## src/rtl/bcd_operand_encoder.sv

```systemverilog
// Iterative double-dabble binary-to-BCD encoder with start/ready input and valid/ack output handshakes.
// Optional saturation of overflowing results to all-nines: define BCD_OPERAND_SAT_EN.
module bcd_operand_encoder #(
    parameter int N = 3,
    parameter int W = 10
) (
    input  logic           clk,
    input  logic           rst,
    input  logic           Start_in,
    input  logic [W-1:0]   Bin_in,
    output logic           Ready_out,
    output logic [4*N-1:0] Bcd_out,
    output logic           Ovf_out,
    output logic           Valid_out,
    input  logic           Ack_in
);

    localparam int CW = $clog2(W + 1);

    typedef enum logic [1:0] {IDLE, CONV, DONE} state_t;

    state_t         state_q;
    logic [W-1:0]   bin_q;
    logic [4*N-1:0] work_q;
    logic           ovf_q;
    logic [CW-1:0]  cnt_q;
    logic [4*N-1:0] bcd_q;
    logic           bcd_ovf_q;
    logic           valid_q;

    logic [4*N-1:0] adj;
    logic [4*N-1:0] work_d;
    logic [W-1:0]   bin_d;
    logic           ovf_d;
    logic [4*N-1:0] result_d;

    // One double-dabble step: add-3 per digit, then shift {work, bin} left by one.
    always_comb begin
        adj = work_q;
        for (int unsigned i = 0; i < N; i++) begin
            if (work_q[4*i +: 4] >= 4'd5) begin
                adj[4*i +: 4] = work_q[4*i +: 4] + 4'd3;
            end
        end
        work_d = {adj[4*N-2:0], bin_q[W-1]};
        bin_d  = bin_q << 1;
        ovf_d  = ovf_q | adj[4*N-1];
`ifdef BCD_OPERAND_SAT_EN
        result_d = ovf_d ? {N{4'h9}} : work_d;
`else
        result_d = work_d;
`endif
    end

    always_ff @(posedge clk or posedge rst) begin
        if (rst) begin
            state_q   <= IDLE;
            bin_q     <= '0;
            work_q    <= '0;
            ovf_q     <= 1'b0;
            cnt_q     <= '0;
            bcd_q     <= '0;
            bcd_ovf_q <= 1'b0;
            valid_q   <= 1'b0;
        end else begin
            unique case (state_q)
                IDLE: begin
                    if (Start_in) begin
                        bin_q   <= Bin_in;
                        work_q  <= '0;
                        ovf_q   <= 1'b0;
                        cnt_q   <= CW'(W);
                        state_q <= CONV;
                    end
                end
                CONV: begin
                    bin_q  <= bin_d;
                    work_q <= work_d;
                    ovf_q  <= ovf_d;
                    cnt_q  <= cnt_q - 1'b1;
                    if (cnt_q == CW'(1)) begin
                        bcd_q     <= result_d;
                        bcd_ovf_q <= ovf_d;
                        valid_q   <= 1'b1;
                        state_q   <= DONE;
                    end
                end
                DONE: begin
                    if (Ack_in) begin
                        valid_q <= 1'b0;
                        state_q <= IDLE;
                    end
                end
                default: state_q <= IDLE;
            endcase
        end
    end

    assign Ready_out = (state_q == IDLE);
    assign Bcd_out   = bcd_q;
    assign Ovf_out   = bcd_ovf_q;
    assign Valid_out = valid_q;

endmodule

```

## config.mk

```make
export PLATFORM = ihp-sg13g2
export DESIGN_NAME = bcd_operand_encoder
export DESIGN_NICKNAME = d
export VERILOG_FILES = /design/src/rtl/bcd_operand_encoder.sv
export SDC_FILE = /design/constraint.sdc
export NUM_CORES = 1
export LEC_CHECK = 0
export BUFFER_PORTS_ARGS = -buffer_cell sg13g2_buf_2
export CAP_MARGIN = 20
export CORE_AREA = 22 22 112 133
export DETAILED_ROUTE_END_ITERATION = 8
export DIE_AREA = 0 0 134 155
export PLACE_DENSITY = 0.61
export SYNTH_ARGS = -nofsm -noshare
export SYNTH_HDL_FRONTEND = slang
export SYNTH_SLANG_ARGS = --single-unit
```

## constraint.sdc

```tcl
create_clock -name clk -period 1.1 [get_ports clk]
set_input_delay 0.22 -clock clk [delete_from_list [all_inputs] [get_ports clk]]
set_output_delay 0.22 -clock clk [all_outputs]
set_load 0.005 [all_outputs]
```

==> results of run 1 <==
==> power breakdown <==
part	switching [mW]	internal [mW]
combinational	0.769	0.838
clock	0.358	0.314
sequential	0.301	3.00
total	1.43	4.15
==> cells by family after synthesis <==
logic type,count (synthesis),synth area share (%)
AOI/OAI and AO/OA,52,13.0
xor gates and xnor gates,3,1.15
buffers and inverters,30,6.28
DFF,43,55.6
muxes,24,11.5
and+or+nand+nor,57,12.4
==> cell usage after synthesis, drive strengths merged <==
cell type	number
and2	2
dfrbpq	43
mux2	24
nor3	7
buf	13
xnor2	3
nor2b	6
a22oi	10
o21ai	28
a21oi	13
nand4	2
nand2	14
a21o	1
nand2b	3
or2	4
nand3	3
nor2	16
inv	17
==> how the worst max path moves through the flow <==
stage                     from          to  slack, ns  cells after the start
floorplan           state_q[0]  Bcd_out[0]       0.11                      6
global placement      cnt_q[1]     Ovf_out       0.07                      5
global route        state_q[0]   work_q[1]       0.02                      6
detailed placement    cnt_q[1]     Ovf_out       0.04                      5
CTS                   cnt_q[1]     Ovf_out       0.03                      5
finish              state_q[0]   work_q[1]        0.1                      6
==> layout make-up <==
class / instances / area (um^2)
clock inverter: 5 / 27.2
fill: 610 / 5540
timing repair buffer: 55 / 494
multi-input combinational: 136 / 1440
clock buffer: 9 / 131
inverter: 17 / 94.3
sequential: 43 / 2110
==> per-layer routing <==
| layer | GRT usage, % | part of all wire (%) |
|---|---|---|
| Metal2 | 11.5 | 54 |
| Metal3 | 6.73 | 45 |
| Metal4 | 0 | 0.74 |
| Metal5 | 0 | 0 |
==> registers in the layout, indices dropped and copies added, names as in the netlist <==
name,count
bin_q,10
Bcd_out,12
ovf_q,1
Ovf_out,1
Valid_out,1
work_q,12
cnt_q,4
state_q,2
==> what timing repair did <==
item / 4_1_cts / 5_1_grt
hold buffers: 0 / 0
setup buffers: 0 / 1
endpoints found under the setup margin: 0 / 6
gates resized for setup: 0 / 1
==> worst max-delay path: stages (launching register included) <==
cell      delay (ns)
dfrbpq_1        0.18
buf_1           0.14
nor2_1          0.08
or2_2           0.19
buf_2           0.14
o21ai_1         0.11
o21ai_1         0.05
==> flow_summary.ini, run 1 <==
[setup_path]
cp-end-kind = register
worstPathMaxFanout = 8
crit_required_ns = 1.21
worst-setup-path-type = reg2reg
critical_path_arrival_ns = 1.12
regToRegEndpoint = work_q[1]
regToRegSetupSlack_ns = 0.1
worstSetupStartpointType = register
r2r_start = state_q[0]
r2r_cells = 6

[timing]
fin_crit_sh_pct = 91.3
hold_viol_final = 0
worst_pin_slew_ns = 0.228
setup_violations = 0
maxSlewHeadroom_pct = 90.9
slew_viol_final = 0
fin_setup_tns_ns = 0
finClkSkew_ns = 0.00323
grt_setup_unrepaired = false
max_freq_mhz = 996
drv_fanout = 0
whs_ns = 0.153
finalCriticalPeriod_ns = 1.00
setup_slack_ns = 0.0960

[place]
io_buffers = 28
dp_slack_ns = 0.0376
dp_hpwl_um = 4660
place_congestion = 0.483
dp.cells = 250
place_area_um2 = 4130

[layout]
fin_util_pct = 43.7
area.growth.synth_to_final_pct = 13.5
final_cell_mix = 43 x dfrbpq_1, 31 x buf_2, 28 x o21ai_1, 24 x mux2_1, 21 x inv_1
design_area_um2 = 4300
antenna_cells = 0
drive_gt1_share_pct = 17.7
final_common_cell = dfrbpq_1
nets = 276
fin_cells = 265

[clocking]
htree_levels = 3
cts_tree = built
clk_pin_slew_ns = 0.04
clkLatencyLatePin_ns = 0.23
cts_made_buffers = 9
root_buffer = buf_4
cts_max_path_buffers = 2
cts.sink_count = 43

[logic_synthesis]
synth_cell_type_count = 22
synth_cells = 209
syn_area_per_cell_um2 = 18.1
syn_area_um2 = 3790
seq_area_frac_synth_pct = 55.6
synth_fp_nets = 223
synth_seq_cells = 43
synth_top_area_cell = dfrbpq_1
synth_area_leaders = dfrbpq_1 56%, mux2_1 12%, o21ai_1 6.7%
yosysWarnings = 1
synth_top_area_share_pct = 55.6

[die]
die_area_um2 = 20800
nWellTaps = 0
ios = 29
core_area_um2 = 9840
initial_core_util_pct = 38.5
die_x_um = 134
rows = 29
die_h_um = 155

[grt]
track_usage_pct = 4.40
grt_overflow_total = 0
grt_pass1_vias = 1614
grt_first_pass_wirelength_um = 9870
grt_max_degree = 9
antenna_found_initial = 0

[worst_hold_path]
hold_depth = 3
worstHoldPathType = in2reg
min-delay-start = Bin_in[0]
hold_end = bin_q[0]

[pwr]
power_density_nw_per_um2 = 1300
power_mw = 5.58
vdd_drop_max_mv = 12.3
p_leak_nw = 365

[route]
wl_per_cell_um = 22.8
metal2_length_um = 3290
via_per_inst = 5.78
vias = 1533
first_iter_violations = 74
drc = 0
ant_nets = 0
totalWireLength_um = 6060
dr_wl_metal4_um = 45
dr.pass1.iters = 4
dr_wl_metal3_um = 2720

[run]
max-cap-violations = 0

[status]
status = finished clean
No activity file was read; power rests on OpenSTA's default activity.
==> run 2, diff against run 1 <==
--- a/config.mk
+++ b/config.mk
@@ -7,9 +7,9 @@
 export LEC_CHECK = 0
 export BUFFER_PORTS_ARGS = -buffer_cell sg13g2_buf_2
 export CAP_MARGIN = 20
-export CORE_AREA = 22 22 112 133
+export CORE_AREA = 20 20 110 131
 export DETAILED_ROUTE_END_ITERATION = 8
-export DIE_AREA = 0 0 134 155
+export DIE_AREA = 0 0 130 151
 export PLACE_DENSITY = 0.61
 export SYNTH_ARGS = -nofsm -noshare
 export SYNTH_HDL_FRONTEND = slang
==> run 2 against run 1 <==
Compared with the run above:
- hold slack gained 0.0025 ns
- critical endpoint is now Bcd_out[3]
- critical path type unchanged
- final area shrank 0.21%
- sequential share of layout area grew 0.10 points
- critical path depth shrank 1
- flip-flop and latch count is the same
- register-to-register slack is essentially flat
- count of clock-buffer cells in the layout is the same
- sequential power is essentially flat
- clock power shrank 1%
- routed wire length grew 1.8%
- die area shrank 5.5%
==> flow_summary.ini, run 2 (synthesis gave the netlist of run 1 again) <==
[setup_path]
worst-setup-path-type = reg2reg
path_cells = nor2b_2, nand4_1, buf_4, buf_2, mux2_1
r2r_start = state_q[0]
regToRegEndpoint = Bcd_out[3]
cp-end-kind = register
worstSetupStartpointType = register
worstPathMaxFanout = 8
path_delay_family = simple AND/OR/NAND/NOR gates
slowest_stage = dfrbpq_1
regToRegSetupSlack_ns = 0.09
crit_required_ns = 1.21
worst_path_largest_cell_delay_ns = 0.24
critical_path_arrival_ns = 1.13
cp.buffers_inverters = 2
r2r_cells = 5

[route]
drc = 0
dr.pass1.iters = 4
dr_wl_metal3_um = 2680
totalWireLength_um = 6160
metal2_length_um = 3340
ant_nets = 0
dr_wl_metal4_um = 136
vias = 1562
via_per_inst = 5.87
wl_per_cell_um = 23.2
first_iter_violations = 76

[grt]
track_usage_pct = 4.55
antenna_found_initial = 0
grt_overflow_total = 0
grt_first_pass_wirelength_um = 9910
grt_pass1_vias = 1668
grt_max_degree = 9

[die]
nWellTaps = 0
die_area_um2 = 19600
core_area_um2 = 9500
rows = 28
initial_core_util_pct = 39.9
die_x_um = 130
die_h_um = 151
ios = 29

[place]
dp_hpwl_um = 4720
place_congestion = 0.489
io_buffers = 28

[clocking]
cts_setup_buffers = 0
clk_pin_slew_ns = 0.05
clkLatencyLatePin_ns = 0.23
cts_max_path_buffers = 2
htree_levels = 3
cts.sink_count = 43
hold_buffers = 0
cts_tree = built
root_buffer = buf_4
post_cts_resized = 0
cts_made_buffers = 9

[layout]
fin_util_pct = 45.1
drive_gt1_share_pct = 16.5
final_cell_mix = 43 x dfrbpq_1, 31 x buf_2, 28 x o21ai_1, 24 x mux2_1, 23 x buf_1
antenna_cells = 0
final_common_cell = dfrbpq_1
area.growth.synth_to_final_pct = 13.2
nets = 277

[worst_hold_path]
hold_depth = 3
min-delay-start = Bin_in[0]
hold_end = bin_q[0]
worstHoldPathType = in2reg

[timing]
fin_crit_sh_pct = 92.1
fin_setup_tns_ns = 0
maxSlewHeadroom_pct = 90.8
hold_viol_final = 0
slew_viol_final = 0
max_freq_mhz = 987
setup_violations = 0
grt_setup_unrepaired = false
finClkSkew_ns = 0.00540
drv_fanout = 0
finalCriticalPeriod_ns = 1.01
worst_pin_slew_ns = 0.231

[pwr]
vdd_drop_max_mv = 6.80
power_density_nw_per_um2 = 1310
power_mw = 5.60
p_leak_nw = 343

[run]
max-cap-violations = 0

[status]
status = finished clean
-- run 2: cell types whose count changed in the layout (fill, tap and decap cells not counted) --
cell,delta
buf_1,+3
buf_4,-2
or2_1,+1
or2_2,-1
-- run 2: layer usage --
| layer | vias to the layer above | part of all wire, % | track usage, % |
|---|---|---|---|
| Metal5 | - | 0 | 0 |
| Metal4 | 0 | 2.2 | 0 |
| Metal3 | 20 | 44 | 7.23 |
| Metal2 | 686 | 54 | 11.7 |
| Metal1 | 856 | - | - |
-- run 2: cell type report --
| class | instances | area, um^2 |
|---|---|---|
| fill | 592 | 5210 |
| sequential | 43 | 2110 |
| clock buffer | 9 | 131 |
| inverter | 17 | 94.3 |
| clock inverter | 5 | 27.2 |
| timing repair buffer | 56 | 486 |
| multi-input combinational | 136 | 1440 |
-- run 2: through the flow --
step	worst slack (ns)	hold slack (ns)	instances	cell area, um^2
after global placement	0.115	0.272	252	4130
after floorplan	0.109	0.262	209	3790
after detailed placement	0.102	0.275	252	4130
after CTS	0.0800	0.149	266	4290
final	0.0866	0.155	266	4290
after global routing	0.0210	0.145	266	4290
-- run 2: worst max path at each step --
stage	slack, ns	cells after the start	from	to
finish	0.09	5	state_q[0]	Bcd_out[3]
global route	0.02	5	state_q[0]	Bcd_out[3]
CTS	0.08	5	state_q[0]	Bcd_out[3]
detailed placement	0.10	5	state_q[0]	Bcd_out[3]
global placement	0.12	5	state_q[0]	Bcd_out[3]
floorplan	0.11	6	state_q[0]	Bcd_out[0]
-- run 2: power breakdown --
part | total [mW] | internal, mW | switching [mW]
Combinational | 1.61 | 0.848 | 0.763
Clock | 0.662 | 0.314 | 0.348
Sequential | 3.33 | 3.00 | 0.327
Total | 5.60 | 4.16 | 1.44
-- run 2: tightest hold or removal path, cell delays in order --
cell and delay, ns:
buf_2 0.06, nand3_1 0.03, o21ai_1 0.04
==> run 3, diff against run 2 <==
--- a/config.mk
+++ b/config.mk
@@ -7,10 +7,10 @@
 export LEC_CHECK = 0
 export BUFFER_PORTS_ARGS = -buffer_cell sg13g2_buf_2
 export CAP_MARGIN = 20
-export CORE_AREA = 20 20 110 131
+export CORE_AREA = 20 20 101 120
 export DETAILED_ROUTE_END_ITERATION = 8
-export DIE_AREA = 0 0 130 151
-export PLACE_DENSITY = 0.61
+export DIE_AREA = 0 0 121 140
+export PLACE_DENSITY = 0.74
 export SYNTH_ARGS = -nofsm -noshare
 export SYNTH_HDL_FRONTEND = slang
 export SYNTH_SLANG_ARGS = --single-unit
==> run 3 against run 2 <==
Compared with the run above:
- fmax shrank 2.1%
- sequential share of layout area shrank 0.17 points
- global-route usage grew 0.61 points
- cell count is the same
- combinational power is essentially flat
- sequential power is essentially flat
- clock skew shrank 0.0017 ns
- first-iteration DRC count grew 9.2%
- core utilization grew 11 points
- die area shrank 14%
- critical endpoint is now Bcd_out[4]
- largest power group unchanged
==> flow_summary.ini, run 3 (synthesis gave the netlist of run 1 again) <==
[status]
status = finished clean

[worst_hold_path]
hold_depth = 2
worstHoldPathType = in2reg
hold_end = state_q[1]
min-delay-start = Ack_in

[route]
dr.pass1.iters = 4
ant_nets = 0
via_per_inst = 6.02
drc = 0
first_iter_violations = 83
totalWireLength_um = 5970
wl_per_cell_um = 22.4
vias = 1600

[setup_path]
path_cells = nor2b_2, nand4_1, buf_4, buf_1, mux2_1
r2r_start = state_q[0]
slowest_stage = dfrbpq_1
cp-end-kind = register
r2r_cells = 5
worstPathMaxFanout = 8
regToRegEndpoint = Bcd_out[4]
crit_required_ns = 1.22
worst_path_largest_cell_delay_ns = 0.23
critical_path_arrival_ns = 1.15
worstSetupStartpointType = register
regToRegSetupSlack_ns = 0.06
worst-setup-path-type = reg2reg

[timing]
slew_viol_final = 0
finalCriticalPeriod_ns = 1.04
drv_fanout = 0
setup_violations = 0
hold_viol_final = 0
fin_crit_sh_pct = 94.1
max_freq_mhz = 966
fin_setup_tns_ns = 0
worst_pin_slew_ns = 0.214
maxSlewHeadroom_pct = 91.5
grt_setup_unrepaired = false
finClkSkew_ns = 0.00372

[clocking]
root_buffer = buf_4
cts_tree = built
cts_made_buffers = 9
cts_setup_buffers = 0
htree_levels = 3
clk_pin_slew_ns = 0.05
cts.sink_count = 43
cts_max_path_buffers = 2
hold_buffers = 0
post_cts_resized = 0
clkLatencyLatePin_ns = 0.23

[grt]
grt_overflow_total = 0
track_usage_pct = 5.16
grt_pass1_vias = 1611
grt_first_pass_wirelength_um = 9400
antenna_found_initial = 0
grt_max_degree = 9

[die]
initial_core_util_pct = 49.7
core_area_um2 = 7620
ios = 29
die_x_um = 121
die_h_um = 140
die_area_um2 = 16900
rows = 25
nWellTaps = 0

[layout]
fin_util_pct = 56.5
seq_area_um2 = 2110
final_cell_mix = 43 x dfrbpq_1, 30 x buf_2, 28 x o21ai_1, 24 x mux2_1, 23 x buf_1
multi_input_area_um2 = 1440
final_common_cell = dfrbpq_1
drive_gt1_share_pct = 16.5
nets = 277
antenna_cells = 0
area.growth.synth_to_final_pct = 13.6
n_fill_cell = 420

[pwr]
vdd_drop_max_mv = 11.5
p_leak_nw = 230
power_density_nw_per_um2 = 1300
power_mw = 5.61

[place]
place_congestion = 0.496
io_buffers = 28
dp_hpwl_um = 4530

[run]
max-cap-violations = 0
-- run 3: cell types whose count changed in the layout (fill, tap and decap cells not counted) --
cell,previous run,this run
buf_2,31,30
buf_8,1,2
-- run 3: worst max path at each step --
stage | from | to
finish | state_q[0] | Bcd_out[4]
global route | state_q[0] | Bcd_out[4]
CTS | state_q[0] | Bcd_out[4]
detailed placement | state_q[0] | Bcd_out[4]
global placement | state_q[1] | bin_q[8]
floorplan | state_q[0] | Bcd_out[0]
-- run 3: worst max-delay path: cells and delay by family (launching register included) --
family	cells	cell delay [ns]
mux	1	0.15
simple gates	2	0.29
buf+inv	2	0.25
flops	1	0.23
-- run 3: layout make-up --
cell class	instances	share of cell area (%)
inverter	17	2.19
multi-input combinational	136	33.5
clock buffer	9	3.04
clock inverter	5	0.633
sequential	43	49.0
timing repair buffer	56	11.6
-- run 3: per-stage QoR --
step           setup slack (ns)  cells  instance area, um^2  hold slack [ns]
2_1_floorplan             0.109    209                 3790            0.262
3_3_place_gp              0.152    252                 4140            0.274
3_5_place_dp             0.0957    252                 4140            0.276
4_1_cts                  0.0730    266                 4300            0.126
5_1_grt                 0.00814    266                 4300            0.120
6_report                 0.0644    266                 4300            0.135
-- run 3: where the power goes --
| group | internal, mW | switching, mW | total [mW] |
|---|---|---|---|
| combinational | 0.849 | 0.772 | 1.62 |
| clock | 0.314 | 0.355 | 0.669 |
| sequential | 3.00 | 0.321 | 3.32 |
| total | 4.16 | 1.45 | 5.61 |
-- run 3: layer usage --
| metal | global-route usage [%] | vias to the layer above | share of wire, % | wire, um |
|---|---|---|---|---|
| Metal5 | 0 | - | 0 | 0 |
| Metal4 | 0 | 0 | 1.3 | 80 |
| Metal3 | 8.32 | 16 | 43 | 2580 |
| Metal2 | 12.8 | 726 | 55 | 3310 |
| Metal1 | - | 858 | - | - |
